<file path="src/rtl/if_id_pipe.sv">
// if_id_pipe: fetch/decode pipeline register with a one-entry skid buffer.
// Carries {pc, inst} pairs in order, one per cycle. A decode stall never
// drops a fetched pair, and ready_o depends only on registered state.
// Optional build macro: IF_ID_PERF_EN adds saturating stall/flush counters.
//
// Handshake: a pair moves across an interface on a rising edge when its
// valid and ready are both high in that cycle. The upstream side holds
// pc_i/inst_i stable while valid_i && !ready_o. The downstream side sees
// pc_o/inst_o stable while valid_o && !ready_i (flush and reset excepted).
module if_id_pipe #(
  parameter int unsigned PC_W = 32,
  parameter int unsigned INST_W = 32,
  parameter logic [INST_W-1:0] NOP_INST = '0,
  parameter int unsigned CNT_W = 16
) (
  input  logic              clk_i,
  input  logic              rst_i,
  input  logic              flush_i,
  input  logic              valid_i,
  input  logic [PC_W-1:0]   pc_i,
  input  logic [INST_W-1:0] inst_i,
  output logic              ready_o,
  output logic              valid_o,
  output logic [PC_W-1:0]   pc_o,
  output logic [INST_W-1:0] inst_o,
  input  logic              ready_i
`ifdef IF_ID_PERF_EN
  ,
  output logic [CNT_W-1:0]  stall_cnt_o,
  output logic [CNT_W-1:0]  flush_cnt_o
`endif
);

  // Skid entry: holds the pair accepted while the output entry was stalled.
  // It is always older than anything still waiting at the input.
  logic              skid_v;
  logic [PC_W-1:0]   skid_pc;
  logic [INST_W-1:0] skid_inst;

  logic acc;
  logic con;

  // ready_o comes straight from a flop, so there is no path from ready_i.
  assign ready_o = !skid_v;
  assign acc     = valid_i && ready_o && !flush_i;
  assign con     = valid_o && ready_i;

  // Output and skid entries: flush, then refill/drain, then hold-and-absorb.
  always_ff @(posedge clk_i or posedge rst_i) begin
    if (rst_i) begin
      valid_o   <= 1'b0;
      pc_o      <= '0;
      inst_o    <= NOP_INST;
      skid_v    <= 1'b0;
      skid_pc   <= '0;
      skid_inst <= '0;
    end else if (flush_i) begin
      // Squash both entries and the incoming pair; pc_o keeps its last value.
      valid_o <= 1'b0;
      inst_o  <= NOP_INST;
      skid_v  <= 1'b0;
    end else if (!valid_o || con) begin
      if (skid_v) begin
        // Drain the older skid pair first to keep program order.
        valid_o <= 1'b1;
        pc_o    <= skid_pc;
        inst_o  <= skid_inst;
        if (acc) begin
          skid_pc   <= pc_i;
          skid_inst <= inst_i;
        end else begin
          skid_v <= 1'b0;
        end
      end else if (acc) begin
        valid_o <= 1'b1;
        pc_o    <= pc_i;
        inst_o  <= inst_i;
      end else begin
        // Bubble: present a NOP and keep the last PC for debug visibility.
        valid_o <= 1'b0;
        inst_o  <= NOP_INST;
      end
    end else if (acc) begin
      // Output is stalled; absorb the one in-flight pair into the skid.
      skid_v    <= 1'b1;
      skid_pc   <= pc_i;
      skid_inst <= inst_i;
    end
  end

`ifdef IF_ID_PERF_EN
  localparam logic [CNT_W-1:0] CNT_MAX = '1;

  // Saturating counters for stalled cycles and flushes that squash something.
  always_ff @(posedge clk_i or posedge rst_i) begin
    if (rst_i) begin
      stall_cnt_o <= '0;
      flush_cnt_o <= '0;
    end else begin
      if (valid_o && !ready_i && (stall_cnt_o != CNT_MAX)) begin
        stall_cnt_o <= stall_cnt_o + 1'b1;
      end
      if (flush_i && (valid_o || skid_v || valid_i) && (flush_cnt_o != CNT_MAX)) begin
        flush_cnt_o <= flush_cnt_o + 1'b1;
      end
    end
  end
`endif

endmodule

</file>
<file path="config.mk">
export PLATFORM = asap7
export DESIGN_NAME = if_id_pipe
export DESIGN_NICKNAME = d
export VERILOG_FILES = /design/src/rtl/if_id_pipe.sv
export SDC_FILE = /design/constraint.sdc
export NUM_CORES = 1
export LEC_CHECK = 0
export BUFFER_PORTS_ARGS = -buffer_cell BUFx4_ASAP7_75t_R
export CAP_MARGIN = 20
export CORE_UTILIZATION = 55
export CORNER = BC
export CTS_BUF_LIST = BUFx8_ASAP7_75t_R
export DETAILED_ROUTE_END_ITERATION = 8
export PLACE_DENSITY = 0.82
export SYNTH_ARGS = -nofsm -noshare
export SYNTH_HDL_FRONTEND = slang
export SYNTH_SLANG_ARGS = --single-unit
</file>
<file path="constraint.sdc">
# times in ps, capacitances in fF
create_clock -name clk_i -period 500 [get_ports clk_i]
set_input_delay 50 -clock clk_i [delete_from_list [all_inputs] [get_ports clk_i]]
set_output_delay 50 -clock clk_i [all_outputs]
set_load 1 [all_outputs]
</file>
Yosys cells after proc, flatten, opt, wreduce, memory -nomap -nowiden
Index checks and enable logic that the tools add are counted.

Register bits after elaboration: 130. Bits of input ports: 69. Output and inout bits: 66. Word-level logic and storage cells: 40.

Equality and inequality tests: 1. Mux-type cells: 20. Bitwise gates (word level): 1. Reduce and logical (&&, ||, !) cells: 12.

Operators by type and width (count): 32-bit 2-to-1 mux (12); 1-bit 2-to-1 mux (8); 2-bit nonzero test (2); 1-bit logical AND (3); 1-bit zero test (3); 3-bit AND reduction (1); 3-bit nonzero test (1); 2-bit != test, second input constant (1); 2-bit AND reduction (1); 1-bit logical OR (1); 1-bit NOT (1).

Longest topological paths before layout
Gate-level depths: netlist of run 1.

Word-level depth: 7. Gate-level depth with buffers: 7. Mapped depth without buffers: 4.

Worst setup path before layout of run 1
OpenSTA, ideal clock, no wires.

Path kind: in2reg. Start point: input ready_i. End point: register skid_pc[0]. Arrival time: 180.9 ps. Data required time: 485.4 ps. Slack: 304.5 ps. Cell stages on the path: 7. Cell sequence: OR3x1 BUFx3 OR3x1 BUFx3 BUFx4f NAND2x1 OA21x2.

Longest elaborated chain between the ends: 4. Elaborated cells between the ends (all ways): 5. Those cells by class: eq/ne: 1; mux: 1; reduce/logical: 3.

Ends and longest elaborated chain: start, declared (RTL line 26) `input logic ready_i`; 1-bit logical AND * (RTL line 46) `assign con = valid_o && ready_i;`; 1-bit logical OR * (RTL line 62) `end else if (!valid_o || con) begin`; 2-bit != test (no source line); 2-bit AND reduction (no source line); end signal, assigned (RTL line 69) `skid_pc <= pc_i;`; end signal, assigned (RTL line 86) `skid_pc <= pc_i;`; end, declared (RTL line 37) `logic [PC_W-1:0] skid_pc;`.

Mark *: on every way between the ends. The rest lies on a longest branch, timed or not. A chain may end at the register's enable or synchronous reset.

Final worst setup path of run 1
Start point: input valid_i. End point: register skid_inst[20].

Longest elaborated chain between the ends: 5.

Ends and longest elaborated chain: start, declared (RTL line 19) `input logic valid_i,`; 1-bit logical AND * (2 in series) (RTL line 45) `assign acc = valid_i && ready_o && !flush_i;`; 32-bit 2-to-1 mux *; 32-bit 2-to-1 mux; 32-bit 2-to-1 mux *; end signal, assigned (RTL line 70) `skid_inst <= inst_i;`; end signal, assigned (RTL line 87) `skid_inst <= inst_i;`; end, declared (RTL line 38) `logic [INST_W-1:0] skid_inst;`.

Mark *: on every way between the ends. The rest lies on a longest branch, timed or not. The select of a mux whose other input is x is not followed.

==> impl_metrics.yaml, run 1 <==
detailed_routing:
  ant_nets: 0
  drt-pass1-iter-count: 4
  routed_wl_um: 1780
  drt_iter0_drc: 258
  viasPerCell: 6.54
  wire_per_inst_um: 1.81
  num_vias: 6437
  drc_errors: 0
power_and_ir_drop:
  p_leak_nw: 57.9
  power_density_nw_per_um2: 9320
  switchingPower_mw: 0.308
  intPower_mw: 0.779
  peakVddDrop_mv: 2.45
  p_seq_frac: 0.452
  combPwrFrac: 0.256
  netSwitchingFraction: 0.283
  p_clk_frac: 0.293
final_layout:
  final_cell_mix: "OA21x2, BUFx4, DFFASRHQNx1, TIEHIx1, NAND2x1"
  final_common_cell: "OA21x2"
  areaGrowthSynthToFinish_pct: 25.0
  design_area_um2: 117
  drive_gt1_frac: 0.371
  diodes: 0
  fin_nets: 949
  fillers: 836
  regArea_um2: 49.3
  multi_input_area_um2: 35.8
clock_network:
  cts_setup_buffers: 0
  clkLatencyLatePin_ps: 46
  cts_inserted_buffers: 17
  cts_sinks: 130
  clk_pin_slew_ps: 11
  clockBufferDepth: 2
  cts_root_buf: "BUFx8"
  cts_tree: "built"
  ctsHtreeMaxLevel: 4
  cts-resized-gates: 0
  ctsHoldBuffers: 0
die:
  io_pins: 135
  die_area_um2: 226
  die_h_um: 15.0
  die_w_um: 15.0
  core_area_um2: 164
  row_count: 47
  start_util: 0.567
yosys:
  netlist_area_um2: 93.3
  ys_ff_latch: 130
  ys_seq_area_frac: 0.528
  yosysWarnings: 1
  synth_area_per_cell_um2: 0.146
  syn_inst: 637
  synth.distinct_cells: 15
run_status:
  status: "finished with violations"
  violations: "max-slew violations"
sta:
  fin_crit_sh: 0.617
  fin_crit_ps: 308
  fin_skew_ps: 2.68
  setup_viol_count_final: 0
  worstMarginPinSlew_ps: 340
  fmax_mhz: 3240
  finalSetupTns_ps: 0
  hold_slack_ps: 19.1
  max_slew_margin: -0.0638
  slew_viol_final: 57
  grt_setup_unrepaired: "false"
  final_hold_viol_count: 0
global_route:
  grt_max_degree: 129
  grt_pass1_wl_um: 2950
  grt_pass1_vias: 6151
  track_usage: 0.0988
  overflow: 0
worst_hold_path:
  hold_class: "primary input to asynchronous set/reset pin"
place:
  placed_area_um2: 113
  gp_congestion: 0.582
  portBuffers: 134
  dp_hpwl_um: 1230
worst_setup_path:
  crit_type: "primary input to flip-flop"
  rr_worst_depth: 4
  endpoint_kind: "flip-flop"
  cp.required_ps: 530
  startpoint_type: "primary input"
  arrival_ps: 339
  crit_path_max_fanout: 128
job:
  maxCapViolCount: 0
==> cells by family (layout without fill, tap and decap cells) <==
| family | Yosys count | after routing | synth area share |
|---|---|---|---|
| AO/OA/AOI/OAI | 196 | 196 | 0.230 |
| AND/OR/NAND/NOR | 163 | 163 | 0.153 |
| buffers and inverters | 147 | 272 | 0.0885 |
| flip-flops | 130 | 130 | 0.528 |
| other | 1 | 130 | 0.000469 |
==> per-layer routing <==
metal	vias to the layer above	wire, µm	GRT usage
M5	0	65	0.0329
M4	83	188	0.0362
M3	416	888	0.199
M7	-	0	0
M2	3546	639	0.219
M1	2392	-	-
M6	0	0	0
==> Yosys cell counts, drive strengths merged <==
cell type / instances / share of area
AND3: 32 / 0.030
BUF: 46 / 0.041
AO21: 2 / 0.0019
OR3: 2 / 0.0019
OA21: 160 / 0.18
NAND2: 129 / 0.12
OAI22: 32 / 0.050
TIEHI: 1 / 0.00047
AOI21: 1 / 0.0013
DFFASRHQN: 130 / 0.53
AO221: 1 / 0.0016
INV: 101 / 0.047
==> power groups by stage <==
stage / registers, mW / clock network [mW] / logic, mW
global placement: 0.496 / 0 / 0.270
CTS: 0.490 / 0.321 / 0.277
floorplan: 0.494 / 0 / 0.200
detailed placement: 0.497 / 0 / 0.276
finish: 0.491 / 0.318 / 0.278
global route: 0.494 / 0.334 / 0.290
==> worst paths after layout <==
check / from / endpoint / slack, ps
setup / recovery: valid_i / skid_inst[20] / 192
hold / removal: rst_i / pc_o[14] / 19
setup reg to reg: valid_o / skid_inst[20] / 192
hold reg to reg: inst_o[13] / inst_o[13] / 39
max in group asynchronous: rst_i / pc_o[3] / 358
min in group clk_i: inst_i[22] / skid_inst[22] / 23
==> layout make-up <==
cell class	count	share of cell area
Sequential cell	130	0.423
Tap cell	94	0.0235
Inverter	101	0.0383
Tie cell	130	0.0488
Clock inverter	11	0.00513
Clock buffer	19	0.0285
Multi-Input combinational cell	359	0.307
Timing Repair Buffer	141	0.127
==> critical path, cell delays in order <==
cell and delay (ps):
BUFx4 32, INVx1 22, OR3x4 75, NAND2x1 42
OA21x2 21
==> flip-flops by register name, indices dropped and copies added (netlist names) <==
name,cells
skid_pc,32
skid_inst,32
valid_o,1
inst_o,32
skid_v,1
pc_o,32
==> per-stage QoR <==
step	setup WS, ps	power [mW]	util	cells
finish	192	1.09	0.709	985
global route	221	1.12	0.709	985
CTS	244	1.09	0.709	985
detailed placement	204	0.773	0.685	955
global placement	207	0.766	0.681	953
floorplan	208	0.693	-	766
(Power assumes the default switching activity.)
==> inputs of run 2 (changes only) <==
CORE_UTILIZATION = 52   (was 55)
PLACE_DENSITY = 0.81   (was 0.82)
clock period = 270 ps   (was 500 ps; I/O delays follow)
==> impl_metrics.yaml, run 2 (synthesis results as in run 1) <==
worst_setup_path:
  rr_worst_depth: 5
  slowest_delay_ps: 48
  arrival_ps: 256
  endpoint_kind: "flip-flop"
  crit_top_cell: "OA21x2"
  worstPathCellList: "INVx2, BUFx3, NAND2x1, OA21x2, OA21x2"
  crit_type: "flip-flop to flip-flop"
  crit_slowest_cell: "DFFASRHQNx1"
  startpoint_type: "flip-flop"
  cp.required_ps: 303
  crit_path_max_fanout: 64
power_and_ir_drop:
  power_density_nw_per_um2: 16800
  p_leak_nw: 62.2
  p_clk_frac: 0.296
  combPwrFrac: 0.261
  peakVddDrop_mv: 5.36
  netSwitchingFraction: 0.300
  p_seq_frac: 0.443
  intPower_mw: 1.44
  switchingPower_mw: 0.616
run_status:
  status: "complete, no violations"
worst_hold_path:
  whs_path_depth: 3
  hold_class: "primary input to flip-flop"
sta:
  finalSetupTns_ps: 0
  layout_setup_ws_ps: 46.2
  slew_viol_final: 0
  grt_setup_unrepaired: "false"
  fin_crit_ps: 224
  max_slew_margin: 0.394
  final_hold_viol_count: 0
  worstMarginPinSlew_ps: 194
  setup_viol_count_final: 0
  fin_skew_ps: 2.54
  fmax_mhz: 4470
  fin_crit_sh: 0.829
detailed_routing:
  ant_nets: 0
  num_vias: 6765
  routed_wl_um: 1920
  drt_iter0_drc: 194
  wire_per_inst_um: 1.81
  drc_errors: 0
  viasPerCell: 6.36
  drt-pass1-iter-count: 4
place:
  gp_congestion: 0.574
  dp_hpwl_um: 1340
  placed_area_um2: 114
  dp.cells: 968
  pre_cts_ws_ps: 59.7
  portBuffers: 134
clock_network:
  clkLatencyLatePin_ps: 46
  cts_inserted_buffers: 17
  cts_setup_buffers: 0
  cts-resized-gates: 0
  ctsHtreeMaxLevel: 4
  clockBufferDepth: 2
  cts_sinks: 130
  ctsHoldBuffers: 52
  clk_pin_slew_ps: 12
  cts_tree: "built"
  cts_root_buf: "BUFx8"
final_layout:
  drive_gt1_frac: 0.424
  fin_nets: 1022
  fin_cells: 1064
  areaGrowthSynthToFinish_pct: 31.1
  multi_input_area_um2: 35.8
  final_common_cell: "OA21x2"
  diodes: 0
  fillers: 840
  final_cell_mix: "OA21x2, BUFx4, DFFASRHQNx1, TIEHIx1, NAND2x1"
  design_area_um2: 122
  regArea_um2: 49.3
die:
  die_area_um2: 237
  core_area_um2: 176
  die_w_um: 15.4
  die_h_um: 15.4
  start_util: 0.529
  io_pins: 135
  row_count: 49
global_route:
  grt_pass1_vias: 6445
  track_usage: 0.0995
  grt_max_degree: 69
  overflow: 0
  grt_pass1_wl_um: 3150
job:
  maxCapViolCount: 0
-- run 2: area by class of cell --
class	instances	share of cell area
timing repair buffer	214	0.165
clock buffer	17	0.0243
sequential	130	0.403
inverter	101	0.0365
tap	98	0.0234
multi-input combinational	359	0.292
clock inverter	15	0.00918
tie	130	0.0465
-- run 2: final timing paths --
check / startpoint / to / slack, ps
min in group asynchronous: rst_i / skid_pc[13] / 6
max: skid_v / pc_o[3] / 46
max reg2reg: skid_v / pc_o[3] / 46
max in group asynchronous: rst_i / skid_inst[28] / 164
min: flush_i / valid_o / 3
min reg2reg: inst_o[31] / inst_o[31] / 39
-- run 2: power groups by stage --
stage               Clock (mW)  Sequential (mW)  Combinational [mW]
global placement             0            0.917               0.505
detailed placement           0            0.921               0.514
CTS                      0.612            0.909               0.533
global route             0.636            0.916               0.559
floorplan                    0            0.914               0.370
finish                   0.608            0.909               0.536
-- run 2: metal layers --
| layer | track usage | wire length (µm) | vias up |
|---|---|---|---|
| M1 | - | - | 2540 |
| M2 | 0.229 | 709 | 3729 |
| M3 | 0.200 | 970 | 411 |
| M4 | 0.0290 | 173 | 83 |
| M5 | 0.0315 | 72 | 2 |
| M6 | 0 | 0 | 0 |
| M7 | 0 | 0 | - |
-- run 2: critical path: cells and delay by family, from the launching register on --
kind,cells,cell delay (ps)
buf+inv,2,48
flops,1,48
compound gates,2,36
simple gates,1,34
-- run 2: stage by stage --
step	power [mW]	hold WS (ps)	util
after CTS	2.05	0.0605	0.688
after global routing	2.11	0.269	0.693
final	2.05	2.89	0.693
after global placement	1.42	38.3	0.643
after detailed placement	1.43	38.2	0.643
after floorplan	1.28	31.9	-
==> inputs of run 3 (changes only) <==
CORE_UTILIZATION = 55   (was 52)
PLACE_DENSITY = 0.82   (was 0.81)
clock period = 230 ps   (was 270 ps; I/O delays follow)
==> impl_metrics.yaml, run 3 (synthesis results as in run 1) <==
run_status:
  status: "complete, no violations"
detailed_routing:
  drt-pass1-iter-count: 4
  wire_per_inst_um: 1.77
  num_vias: 6814
  ant_nets: 0
  drt_iter0_drc: 163
  viasPerCell: 6.40
  drc_errors: 0
  routed_wl_um: 1880
worst_setup_path:
  worstPathCellList: "BUFx3, BUFx4"
  path_buf_inv: 2
  critPathTopFamily: "buffers and inverters"
  r2r_slack_ps: 30
  crit_path_max_fanout: 41
  arrival_ps: 178
  cp.required_ps: 207
  endpoint_kind: "output pin"
  startpoint_type: "flip-flop"
  crit_type: "flip-flop to output pin"
  crit_slowest_cell: "DFFASRHQNx1"
  slowest_delay_ps: 52
final_layout:
  final_cell_mix: "OA21x2, BUFx4, DFFASRHQNx1, TIEHIx1, NAND2x1"
  fin_nets: 1026
  fin_cells: 1064
  areaGrowthSynthToFinish_pct: 31.4
  diodes: 0
  fillers: 804
  final_common_cell: "OA21x2"
  drive_gt1_frac: 0.427
place:
  portBuffers: 134
  dp.cells: 965
  gp_congestion: 0.575
  dp_hpwl_um: 1290
die:
  io_pins: 135
  core_area_um2: 164
  die_h_um: 15.0
  row_count: 47
  die_area_um2: 226
  start_util: 0.567
  die_w_um: 15.0
clock_network:
  clockBufferDepth: 2
  clk_pin_slew_ps: 12
  cts_setup_buffers: 0
  cts_tree: "built"
  clkLatencyLatePin_ps: 48
  cts_root_buf: "BUFx8"
  cts_sinks: 130
  cts_inserted_buffers: 17
  ctsHtreeMaxLevel: 4
sta:
  fin_skew_ps: 3.42
  slew_viol_final: 0
  final_hold_viol_count: 0
  fin_crit_ps: 201
  grt_setup_unrepaired: "false"
  worstMarginPinSlew_ps: 119
  setup_viol_count_final: 0
  max_slew_margin: 0.627
  finalSetupTns_ps: 0
  fmax_mhz: 4980
  fin_crit_sh: 0.874
power_and_ir_drop:
  peakVddDrop_mv: 6.64
  power_density_nw_per_um2: 19800
  p_leak_nw: 62.4
global_route:
  grt_pass1_wl_um: 3100
  track_usage: 0.105
  overflow: 0
  grt_max_degree: 65
  grt_pass1_vias: 6576
job:
  maxCapViolCount: 0
worst_hold_path:
  hold_class: "primary input to flip-flop"
run 3: cell types whose count changed in the layout (fill, tap and decap cells not counted), sizes merged:
| cell | delta |
|---|---|
| BUF | +7 |
| INV | -3 |
run 3: where the power goes:
group          total (mW)  internal (mW)  switching, mW
Clock               0.735          0.409          0.326
Sequential           1.07          0.939          0.127
Combinational       0.628          0.385          0.244
run 3: metrics by stage:
stage	setup slack [ps]	cell area (µm²)	total power, mW	utilization	hold WS (ps)
floorplan	43.4	98.9	1.50	-	27.9
global placement	41.1	113	1.67	0.690	38.2
detailed placement	40.3	113	1.68	0.690	38.6
CTS	29.9	123	2.44	0.745	5.58
global route	23.8	123	2.50	0.745	3.41
finish	29.1	123	2.43	0.745	4.95
run 3: timing repair:
item | CTS | global route
hold endpoints to repair | 68 | 0
gates resized for setup | 0 | 0
hold buffers | 67 | 0
run 3: final timing paths:
check | start | cells past startpoint | to
min in group asynchronous | rst_i | 3 | skid_pc[9]
max in group asynchronous | rst_i | 4 | pc_o[18]
worst min-delay path | pc_i[8] | 3 | skid_pc[8]
worst min register to register | inst_o[26] | 1 | inst_o[26]
worst max-delay path | skid_v | 2 | ready_o
worst max register to register | valid_o | 5 | skid_pc[4]
run 3: area by class of cell:
| class | instances | area (µm²) | share of cell area |
|---|---|---|---|
| clock inverter | 12 | 0.758 | 0.00619 |
| tap | 94 | 2.74 | 0.0224 |
| sequential | 130 | 49.3 | 0.402 |
| timing repair buffer | 218 | 20.4 | 0.166 |
| tie | 130 | 5.69 | 0.0464 |
| clock buffer | 20 | 3.50 | 0.0285 |
| inverter | 101 | 4.46 | 0.0364 |
| multi-input combinational | 359 | 35.8 | 0.292 |
run 3: routing by layer:
layer | up-vias | wire (µm) | global-route usage
M7 | - | 0 | 0
M6 | 0 | 0 | 0
M5 | 0 | 80 | 0.0389
M4 | 85 | 206 | 0.0339
M3 | 469 | 942 | 0.210
M2 | 3712 | 649 | 0.232
M1 | 2548 | - | -
run 3: worst reg2reg max path, stage delays in order, from the launching register on:
cell and delay, ps:
DFFASRHQNx1 43, OR3x1 25, OR3x4 37, BUFx6f 26, NAND2x1 40, OA21x2 18
